`src/rtl/morse_key_timer.sv`:
```
// Single-key Morse front end: synchronizes and debounces a telegraph key, then
// classifies each press as a dot or dash and signals character completion after a long gap.
module morse_key_timer #(
  parameter int DEB_CYCLES  = 16,
  parameter int DASH_CYCLES = 200,
  parameter int GAP_CYCLES  = 600,
  parameter int CNT_W       = 16
) (
  input  logic       clk,
  input  logic       rst_n,
  input  logic       key_in,
  output logic       btn_dot,
  output logic       btn_dash,
  output logic       btn_enter,
  output logic       key_deb,
  output logic [2:0] sym_cnt,
  output logic [1:0] state_dbg
);

  localparam logic [1:0] S_IDLE  = 2'd0;
  localparam logic [1:0] S_PRESS = 2'd1;
  localparam logic [1:0] S_GAP   = 2'd2;

  localparam logic [CNT_W-1:0] DEB_LAST  = CNT_W'(DEB_CYCLES - 1);
  localparam logic [CNT_W-1:0] DASH_MAX  = CNT_W'(DASH_CYCLES);
  localparam logic [CNT_W-1:0] GAP_LAST  = CNT_W'(GAP_CYCLES - 1);
  localparam logic [CNT_W-1:0] CNT_ONE   = CNT_W'(1);
  localparam logic [2:0]       SYM_MAX   = 3'd5;

  logic             key_m;
  logic             key_s;
  logic [CNT_W-1:0] deb_cnt;
  logic [CNT_W-1:0] press_cnt;
  logic [CNT_W-1:0] gap_cnt;
  logic [1:0]       state;

  assign state_dbg = state;

  always_ff @(posedge clk or negedge rst_n) begin
    if (!rst_n) begin
      key_m <= 1'b0;
      key_s <= 1'b0;
    end else begin
      key_m <= key_in;
      key_s <= key_m;
    end
  end

  // key_deb only follows key_s after DEB_CYCLES consecutive disagreeing samples.
  always_ff @(posedge clk or negedge rst_n) begin
    if (!rst_n) begin
      deb_cnt <= '0;
      key_deb <= 1'b0;
    end else if (key_s == key_deb) begin
      deb_cnt <= '0;
    end else if (deb_cnt == DEB_LAST) begin
      deb_cnt <= '0;
      key_deb <= ~key_deb;
    end else begin
      deb_cnt <= deb_cnt + CNT_ONE;
    end
  end

  // key_deb is only high in IDLE/GAP on a rise, so a level test doubles as edge detection.
  always_ff @(posedge clk or negedge rst_n) begin
    if (!rst_n) begin
      state     <= S_IDLE;
      press_cnt <= '0;
      gap_cnt   <= '0;
      sym_cnt   <= 3'd0;
      btn_dot   <= 1'b0;
      btn_dash  <= 1'b0;
      btn_enter <= 1'b0;
    end else begin
      btn_dot   <= 1'b0;
      btn_dash  <= 1'b0;
      btn_enter <= 1'b0;
      case (state)
        S_IDLE: begin
          if (key_deb) begin
            state     <= S_PRESS;
            press_cnt <= '0;
          end
        end
        S_PRESS: begin
          if (!key_deb) begin
            if (sym_cnt != SYM_MAX) begin
              if (press_cnt >= DASH_MAX) btn_dash <= 1'b1;
              else                       btn_dot  <= 1'b1;
              sym_cnt <= sym_cnt + 3'd1;
            end
            state   <= S_GAP;
            gap_cnt <= '0;
          end else if (press_cnt != DASH_MAX) begin
            press_cnt <= press_cnt + CNT_ONE;
          end
        end
        S_GAP: begin
          // A new press beats gap expiry in the same cycle.
          if (key_deb) begin
            state     <= S_PRESS;
            press_cnt <= '0;
          end else if (gap_cnt == GAP_LAST) begin
            btn_enter <= (sym_cnt != 3'd0);
            sym_cnt   <= 3'd0;
            state     <= S_IDLE;
          end else begin
            gap_cnt <= gap_cnt + CNT_ONE;
          end
        end
        default: state <= S_IDLE;
      endcase
    end
  end

endmodule
```
`config.mk`:
```
export PLATFORM = ihp-sg13g2
export DESIGN_NAME = morse_key_timer
export DESIGN_NICKNAME = d
export VERILOG_FILES = /design/src/rtl/morse_key_timer.sv
export SDC_FILE = /design/constraint.sdc
export NUM_CORES = 1
export LEC_CHECK = 0
export ABC_CLOCK_PERIOD_IN_PS = 1300
export BUFFER_PORTS_ARGS = -buffer_cell sg13g2_buf_4
export CAP_MARGIN = 20
export CORE_ASPECT_RATIO = 1.25
export CORE_MARGIN = 22
export CORE_UTILIZATION = 40
export CTS_BUF_LIST = sg13g2_buf_4
export DETAILED_ROUTE_END_ITERATION = 6
export MAX_ROUTING_LAYER = Metal4
export SYNTH_ARGS = -nofsm -noshare
export SYNTH_HDL_FRONTEND = slang
export SYNTH_SLANG_ARGS = --single-unit
export TNS_END_PERCENT = 1
```
`constraint.sdc`:
```
create_clock -name clk -period 1.3 [get_ports clk]
set_clock_uncertainty 0.15 [all_clocks]
set_input_delay 0.065 -clock clk [delete_from_list [all_inputs] [get_ports clk]]
set_output_delay 0.065 -clock clk [all_outputs]
set_load 0.05 [all_outputs]
```
==> impl_metrics.yaml, run 1 <==
status:
  status: "finished with violations"
  violations: "max-fanout violations"
synth:
  syn-mean-instance-area_sq_um: 17.7
  synth_cells: 295
  synth_fp_nets: 298
  synth_flop_cell: "dfrbpq_1"
  ys_ff_latch: 59
  yosysSeqAreaShare_pct: 55.3
  synthesis.area_sq_um: 5230
  yosys_warnings: 1
  yosys.cell_types.count: 29
sta:
  drv_fanout: 1
  drv_slew: 0
  worst_slew_pin_slew_ps: 243
  setup_violations: 0
  relSlewSlack_pct: 90.3
  rsz0062_at_grt: "yes"
  fmax_mhz: 790
  hold_viol: 0
  min_period_ps: 1270
  timing.final.crit_share_pct: 97.3
setup_path:
  r2r_end: "gap_cnt[14]"
  cp_max_fo: 4
  start_kind: "register"
  crit_type: "reg2reg"
  reg2reg_from: "gap_cnt[1]"
  critPathLaunch: "gap_cnt[1]"
  cp-end-kind: "register"
  required_ps: 1310
  r2r_slack_ps: 30
  critPathArrivalTime_ps: 1270
  critPathCapture: "gap_cnt[14]"
  reg2reg_depth: 7
drt:
  wirelength_microns: 8180
  drc: 0
  maxUsedRoutingLayer: "Metal4"
  firstDrtPassIters: 4
  wl_per_cell_microns: 21.1
  drt_iter0_drc: 113
  wl_metal2_microns: 4840
  num_vias: 2299
  wl_metal4_microns: 55
  routed_via_density: 5.93
  drtAntennaViolNets: 0
  dr_wl_metal3_microns: 3280
die:
  io_pins: 12
  row_count: 33
  dieArea_sq_um: 25100
  taps: 0
  core_sq_um: 12700
  start_util_pct: 41.2
  die_w_microns: 146
  die_y_microns: 172
power_and_ir_drop:
  leakage_nw: 433
  ir_drop_v: 0.00625
  total_power_mw: 3.47
  powerDensity_nw_per_um2: 564
clock_tree:
  worstSkewPairLatency_ps: 270
  clock_path_buffers: 2
  root_buffer: "buf_4"
  clock_sinks: 59
  tritoncts: "done"
  cts_made_buffers: 17
  path_clk_slew_ps: 40
  h-tree-depth: 4
hold_path:
  min_path_cells: 0
  min_path_type: "reg2reg"
global_route:
  grt.overflow.total: 0
  grt_max_degree: 17
  grt_pass1_wl_microns: 13300
  grt_pass1_vias: 2294
  antenna_found_initial: 0
  grt_usage_pct: 6.61
cells_and_area:
  drive_gt1_share_pct: 14.7
  layout.nets: 388
  antennaDiodeCount: 0
  syn2layout_area_growth_pct: 17.7
  fin_util_pct: 48.5
placement:
  hpwl_microns: 6010
  io_buffers: 11
  place_congestion: 0.596
job:
  drv_cap: 0
[logic make-up after synthesis]
kind of cell    Yosys count  share of synthesized area, %
simple gates            158                          27.5
flops                    59                          55.3
xor+xnor                 28                          7.77
compound gates           37                          6.73
buf+inv                  11                          2.08
mux                       2                         0.694
[metrics by stage]
stage	setup TNS, ps	hold slack (ps)	instances	setup slack, ps	instance area [sq um]
finish	0	48.8	388	34.7	6160
global route	-244	58.9	388	-52.7	6160
CTS	-4.44	51.8	375	-4.44	6000
detailed placement	-47.6	7.23	350	-47.6	5680
global placement	0	7.22	350	3.60	5680
floorplan	-417	-52.8	295	-116	5230
[final cells by class]
class | instances | area (sq um)
Clock inverter | 5 | 27.2
Inverter | 6 | 34.5
Multi-Input combinational cell | 225 | 2280
Timing Repair Buffer | 76 | 670
Sequential cell | 59 | 2900
Clock buffer | 17 | 247
Fill cell | 759 | 6540
[worst max-delay path, cell delays in order, from the launching register on]
cell and delay, ps:
dfrbpq_1 190, nand3_1 160, nor4_2 220, nand4_1 160
buf_1 110, buf_2 80, nand3_1 40, o21ai_1 40
[cell usage after synthesis (2+ instances only)]
cell type | count | share of area, %
dfrbpq_1 | 59 | 55
nor2_1 | 41 | 5.7
o21ai_1 | 23 | 4.0
nand2_1 | 21 | 2.9
nand3_1 | 20 | 3.5
xor2_1 | 20 | 5.5
nand4_1 | 16 | 3.3
and2_1 | 11 | 1.9
a21oi_1 | 10 | 1.7
nor3_1 | 10 | 1.7
nand2b_1 | 9 | 1.6
xnor2_1 | 8 | 2.2
nor4_1 | 7 | 1.5
inv_1 | 6 | 0.62
nor2b_1 | 6 | 1.0
and4_1 | 4 | 1.1
a21o_1 | 3 | 0.73
buf_1 | 3 | 0.42
nand3b_1 | 3 | 0.73
or3_1 | 3 | 0.73
mux2_1 | 2 | 0.69
or2_1 | 2 | 0.35
or4_1 | 2 | 0.55
[registers in the layout, summed over array words and instances (netlist names), 2 cells and up]
| signal | count |
|---|---|
| deb_cnt | 16 |
| press_cnt | 16 |
| state_dbg | 2 |
| sym_cnt | 3 |
| gap_cnt | 16 |
[repair_timing]
| action | 4_1_cts | 5_1_grt |
|---|---|---|
| gates resized for setup | 1 | 17 |
| pin swaps | 1 | 20 |
| endpoints found under the hold margin | 7 | 0 |
| setup endpoints to repair | 2 | 22 |
| setup buffers | 1 | 13 |
| hold buffers | 2 | 0 |
[layer usage]
layer | GRT usage (%) | vias up
Metal3 | 6.88 | 14
Metal4 | 0.0189 | 0
Metal2 | 12.8 | 1020
Metal1 | - | 1265
Metal5 | - | -
[where the power goes]
group	total (mW)	internal [mW]	switching [mW]
clock network	0.906	0.485	0.421
registers	2.48	2.48	0.00772
logic	0.0801	0.0287	0.0513
[layout by cell type, fill, tap and decap left out, types with 4 or more instances in the layout]
master and count:
o21ai_1 23, buf_4 28, nand2b_1 9, nand3_1 20, nor2_1 40, nor3_1 8, and2_1 10, buf_1 52
and4_1 4, nand2_1 20, nand4_1 16, a21oi_1 10, xnor2_1 8, dfrbpq_1 52, xor2_1 20, inv_1 10
dfrbpq_2 7, buf_2 11, nor4_1 5, nor2b_1 6
[worst min-delay path by stage]
stage | end | startpoint
2_1_floorplan | key_m | key_in
3_3_place_gp | key_m | key_in
3_5_place_dp | key_m | key_in
4_1_cts | key_s | key_m
5_1_grt | key_s | key_m
6_report | key_s | key_m
Note: power is estimated with default switching activity, not from simulation.
==> run 2: changes to the inputs <==
==> constraint.sdc (replaced) <==
create_clock -name clk -period 1.3 [get_ports clk]
set_clock_uncertainty 0.15 [all_clocks]
set_input_delay 0.26 -clock clk [delete_from_list [all_inputs] [get_ports clk]]
set_output_delay 0.26 -clock clk [all_outputs]
set_load 0.05 [all_outputs]
==> run 2 against run 1 <==
  * The run still ends with max-fanout violations unresolved
  * Combinational power down 1%
  * Worst hold slack better by 0.74 ps
  * Sequential share of layout area fell by 0.39 points
  * Wire length is 1.7% higher
  * Global-route usage grew 0.13 points
  * Total power is 1.7% higher
  * Die area did not move
==> impl_metrics.yaml, run 2 (same netlist as run 1, synthesis figures left out) <==
status:
  status: "finished with violations"
  violations: "max-fanout violations"
placement:
  dp_slack_ps: -67.5
  placed_cell_area_sq_um: 5730
  io_buffers: 11
  hpwl_microns: 6110
  place_congestion: 0.596
cells_and_area:
  drive_gt1_share_pct: 14.9
  design_area_sq_um: 6210
  reg.largest.list: "deb_cnt: 16 flops, gap_cnt: 16 flops, press_cnt: 16 flops"
  syn2layout_area_growth_pct: 18.6
  layout.nets: 385
  final_common_cell: "dfrbpq_1"
  layout_common_cells: "dfrbpq_1, buf_1, nor2_1, buf_4, o21ai_1"
  fillers: 737
  antennaDiodeCount: 0
setup_path:
  critPathArrivalTime_ps: 1300
  crit_slowest_cell: "dfrbpq_1"
  cp-end-kind: "register"
  cp_max_fo: 3
  start_kind: "register"
  cp_cell_sequence: "nand3_1 > buf_1 > nor3_1 > buf_1 > nand4_1 > nand3_1 > o21ai_1"
  required_ps: 1310
  slowest_delay_ps: 200
  crit_type: "reg2reg"
sta:
  setup_ws_ps: 10.1
  hold_viol: 0
  rsz0062_at_grt: "yes"
  setup_violations: 0
  min_period_ps: 1290
  fmax_mhz: 775
  timing.final.crit_share_pct: 99.2
  worst_slew_pin_slew_ps: 236
  relSlewSlack_pct: 90.6
  drv_slew: 0
  drv_fanout: 1
  timing.setup.tns_ps: 0
clock_tree:
  tritoncts: "done"
  worstSkewPairLatency_ps: 280
  clock_sinks: 59
  cts_made_buffers: 17
  path_clk_slew_ps: 40
  root_buffer: "buf_4"
  clock_path_buffers: 2
  h-tree-depth: 4
power_and_ir_drop:
  ir_drop_v: 0.00403
  power_frac_clock_pct: 27.4
  total_power_mw: 3.53
  switchingPower_mw: 0.518
  pwr-share-seq_pct: 70.3
  switching_share_pct: 14.7
  leakage_nw: 432
  powerDensity_nw_per_um2: 569
  intPower_mw: 3.01
  pwr-share-comb_pct: 2.2
global_route:
  grt_usage_pct: 6.74
  grt.overflow.total: 0
  grt_pass1_wl_microns: 13600
  antenna_found_initial: 0
  grt_max_degree: 17
  grt_pass1_vias: 2353
drt:
  wl_metal4_microns: 137
  wl_per_cell_microns: 21.1
  firstDrtPassIters: 4
  drtAntennaViolNets: 0
  num_vias: 2302
  dr_wl_metal3_microns: 3350
  routed_via_density: 5.83
  drt_iter0_drc: 89
  wl_metal2_microns: 4830
  drc: 0
  wirelength_microns: 8320
die:
  start_util_pct: 41.2
  taps: 0
  io_pins: 12
  dieArea_sq_um: 25100
  row_count: 33
  die_w_microns: 146
  core_sq_um: 12700
  die_y_microns: 172
hold_path:
  min_path_type: "reg2reg"
job:
  drv_cap: 0
## run 2: cell count changes in the layout (fill, tap and decap cells not counted)
cell	previous run	this run
buf_1	52	47
buf_2	11	12
buf_4	28	29
buf_8	0	1
dfrbpq_1	52	53
dfrbpq_2	7	6
dlygate4sd3_1	2	1
inv_1	10	20
nand2_1	20	21
nand2_2	1	0
nor2_1	40	39
nor2_2	2	3
## run 2: worst max-delay path, delay by kind of cell, from the launching register on
kind            cells  cell delay, ps
compound gates      1              50
simple gates        4             520
flops               1             200
buf+inv             2             240
## run 2: area by class of cell
type,count,area [sq um],share of cell area [%]
Clock buffer,17,247,3.98
Clock inverter,15,81.6,1.32
Inverter,6,34.5,0.556
Multi-Input combinational cell,225,2280,36.7
Sequential cell,59,2900,46.8
Timing Repair Buffer,73,664,10.7
## run 2: final timing paths
check                      startpoint     endpoint  slack (ps)  depth (start not counted)
setup / recovery           gap_cnt[2]   gap_cnt[6]          10                          7
setup reg to reg           gap_cnt[2]   gap_cnt[6]          10                          7
hold / removal                  key_m        key_s          50                          0
hold reg to reg                 key_m        key_s          50                          0
min in group asynchronous       rst_n        key_m         160                          2
max in group asynchronous       rst_n  gap_cnt[14]         600                          3
## run 2: timing repair
action | 4_1_cts | 5_1_grt
gates resized for setup | 2 | 15
hold buffers | 1 | 0
hold endpoints to repair | 1 | 0
setup endpoints to repair | 9 | 34
setup buffers | 2 | 6
pin swaps | 3 | 11
## run 2: metal layers
layer | part of all wire (%) | global-route usage (%) | up-vias
Metal1 | - | - | 1267
Metal2 | 58 | 13.1 | 1006
Metal3 | 40 | 7.06 | 29
Metal4 | 1.6 | 0 | 0
Metal5 | 0 | - | -
## run 2: power groups by stage
| stage | registers (mW) | logic, mW | clock network, mW |
|---|---|---|---|
| floorplan | 2.52 | 0.0170 | 0 |
| global placement | 2.51 | 0.0749 | 0 |
| detailed placement | 2.51 | 0.0771 | 0 |
| CTS | 2.48 | 0.0793 | 0.998 |
| global route | 2.48 | 0.0879 | 1.07 |
| finish | 2.48 | 0.0793 | 0.969 |
## run 2: metrics by stage
stage,utilization [%],hold slack (ps),std cells
2_1_floorplan,-,33.6,295
3_3_place_gp,45.1,35.7,354
6_report,48.9,49.5,395
5_1_grt,48.9,52.1,395
3_5_place_dp,45.1,36.8,354
4_1_cts,48.0,49.2,389
==> run 3: changes to the inputs <==
--- a/config.mk
+++ b/config.mk
@@ -16,2 +16,3 @@
 export MAX_ROUTING_LAYER = Metal4
+export SLEW_MARGIN = 20
 export SYNTH_ARGS = -nofsm -noshare
@@ -19,2 +20 @@
 export SYNTH_SLANG_ARGS = --single-unit
-export TNS_END_PERCENT = 1
==> constraint.sdc (replaced) <==
create_clock -name clk -period 1.3 [get_ports clk]
set_clock_uncertainty 0.15 [all_clocks]
set_input_delay 0.195 -clock clk [delete_from_list [all_inputs] [get_ports clk]]
set_output_delay 0.195 -clock clk [all_outputs]
set_load 0.05 [all_outputs]
==> run 3 against run 2 <==
  * The flow still finishes with violations (max-fanout violations)
  * Flip-flop and latch count is the same
  * Design area decreased by 1.2%
  * Non-clock buffer count down 9
  * Core utilization decreased by 0.59 points
  * Worst hold slack hardly changed
  * Die area unchanged
  * Final cell count is 2.3% lower
  * Largest cell class unchanged
  * Largest power group unchanged
==> impl_metrics.yaml, run 3 (same netlist as run 1, synthesis figures left out) <==
die:
  io_pins: 12
  taps: 0
  core_sq_um: 12700
  row_count: 33
  start_util_pct: 41.2
  die_w_microns: 146
  dieArea_sq_um: 25100
  die_y_microns: 172
clock_tree:
  path_clk_slew_ps: 40
  cts_made_buffers: 17
  clock_path_buffers: 2
  root_buffer: "buf_4"
  clock_sinks: 59
  h-tree-depth: 4
  tritoncts: "done"
  worstSkewPairLatency_ps: 280
sta:
  timing.setup.tns_ps: 0
  timing.final.crit_share_pct: 99.1
  hold_viol: 0
  hold_ws_ps: 49.4
  drv_slew: 0
  setup_violations: 0
  drv_fanout: 1
  relSlewSlack_pct: 89.0
  worst_slew_pin_slew_ps: 276
  fmax_mhz: 776
  setup_ws_ps: 11.9
  min_period_ps: 1290
  rsz0062_at_grt: "yes"
placement:
  place_congestion: 0.583
  dp_slack_ps: 2.96
  placed_cell_area_sq_um: 5630
  io_buffers: 11
  hpwl_microns: 5640
power_and_ir_drop:
  leakage_nw: 436
  powerDensity_nw_per_um2: 575
  ir_drop_v: 0.00470
setup_path:
  critPathArrivalTime_ps: 1300
  slowest_delay_ps: 200
  start_kind: "register"
  crit_slowest_cell: "dfrbpq_2"
  cp_max_fo: 3
  cp_cell_sequence: "nand3_1 > buf_1 > nor3_2 > buf_2 > nand3_1 > xor2_1 > nor2_1"
  required_ps: 1310
  crit_type: "reg2reg"
  cp-end-kind: "register"
  cpMostUsedCell: "nand3_1"
drt:
  routed_via_density: 5.87
  firstDrtPassIters: 4
  drtAntennaViolNets: 0
  drc: 0
  drt_iter0_drc: 88
  wl_per_cell_microns: 20.4
  num_vias: 2265
  wirelength_microns: 7870
status:
  violations: "max-fanout violations"
  status: "finished with violations"
global_route:
  grt_util_metal2_pct: 12.2
  grt.overflow.total: 0
  use_metal4_pct: 0
  grt_pass1_vias: 2227
  top_usage_layer: "Metal2"
  use_metal3_pct: 6.63
  antenna_found_initial: 0
  grt_usage_pct: 6.31
  grt_pass1_wl_microns: 12600
  grt_max_degree: 17
cells_and_area:
  final_common_cell: "dfrbpq_1"
  design_area_sq_um: 6130
  layout.nets: 376
  drive_gt1_share_pct: 14.2
  layout_common_cells: "dfrbpq_1, buf_1, nor2_1, buf_4, o21ai_1"
  syn2layout_area_growth_pct: 17.2
  antennaDiodeCount: 0
  reg.largest.list: "deb_cnt: 16 flops, gap_cnt: 16 flops, press_cnt: 16 flops"
hold_path:
  min_path_type: "reg2reg"
job:
  drv_cap: 0
-- run 3: final timing paths --
kind,start,to,slack [ps],cells after the start
max in group asynchronous,rst_n,deb_cnt[9],290,4
max,gap_cnt[2],gap_cnt[5],10,7
min in group asynchronous,rst_n,gap_cnt[10],340,2
max reg2reg,gap_cnt[2],gap_cnt[5],10,7
min,key_m,key_s,50,0
min reg2reg,key_m,key_s,50,0
-- run 3: power breakdown --
| part | switching [mW] | internal (mW) | total, mW |
|---|---|---|---|
| clock network | 0.457 | 0.509 | 0.967 |
| registers | 0.00731 | 2.48 | 2.48 |
| logic | 0.0495 | 0.0297 | 0.0792 |
| total | 0.514 | 3.01 | 3.53 |
-- run 3: per-stage QoR --
stage	utilization (%)	power (mW)	instances
after global routing	48.3	3.64	386
after CTS	47.2	3.56	375
after global placement	44.4	2.58	341
after detailed placement	44.4	2.59	341
final	48.3	3.53	386
after floorplan	-	2.54	295
-- run 3: cell type report --
type | count | area [sq um]
Fill cell | 745 | 6560
Sequential cell | 59 | 2900
Inverter | 6 | 32.7
Multi-Input combinational cell | 225 | 2270
Clock buffer | 17 | 247
Timing Repair Buffer | 64 | 595
Clock inverter | 15 | 81.6
-- run 3: critical path, delay by kind of cell, from the launching register on --
family	cells	cell delay (ps)
XOR/XNOR	1	130
buffers and inverters	2	240
flip-flops	1	200
AND/OR/NAND/NOR	4	450
-- run 3: timing repair --
action                     CTS  global route
setup endpoints to repair    1            25
hold buffers                 2             0
setup buffers                0            11
gates resized for setup      0            17
hold endpoints to repair     4             0
pin swaps                    2            17
-- run 3: per-layer routing --
| metal | share of wire [%] | wire (microns) | vias up |
|---|---|---|---|
| Metal5 | 0 | 0 | - |
| Metal4 | 1.6 | 127 | 0 |
| Metal3 | 39 | 3080 | 38 |
| Metal2 | 59 | 4660 | 978 |
| Metal1 | - | - | 1249 |
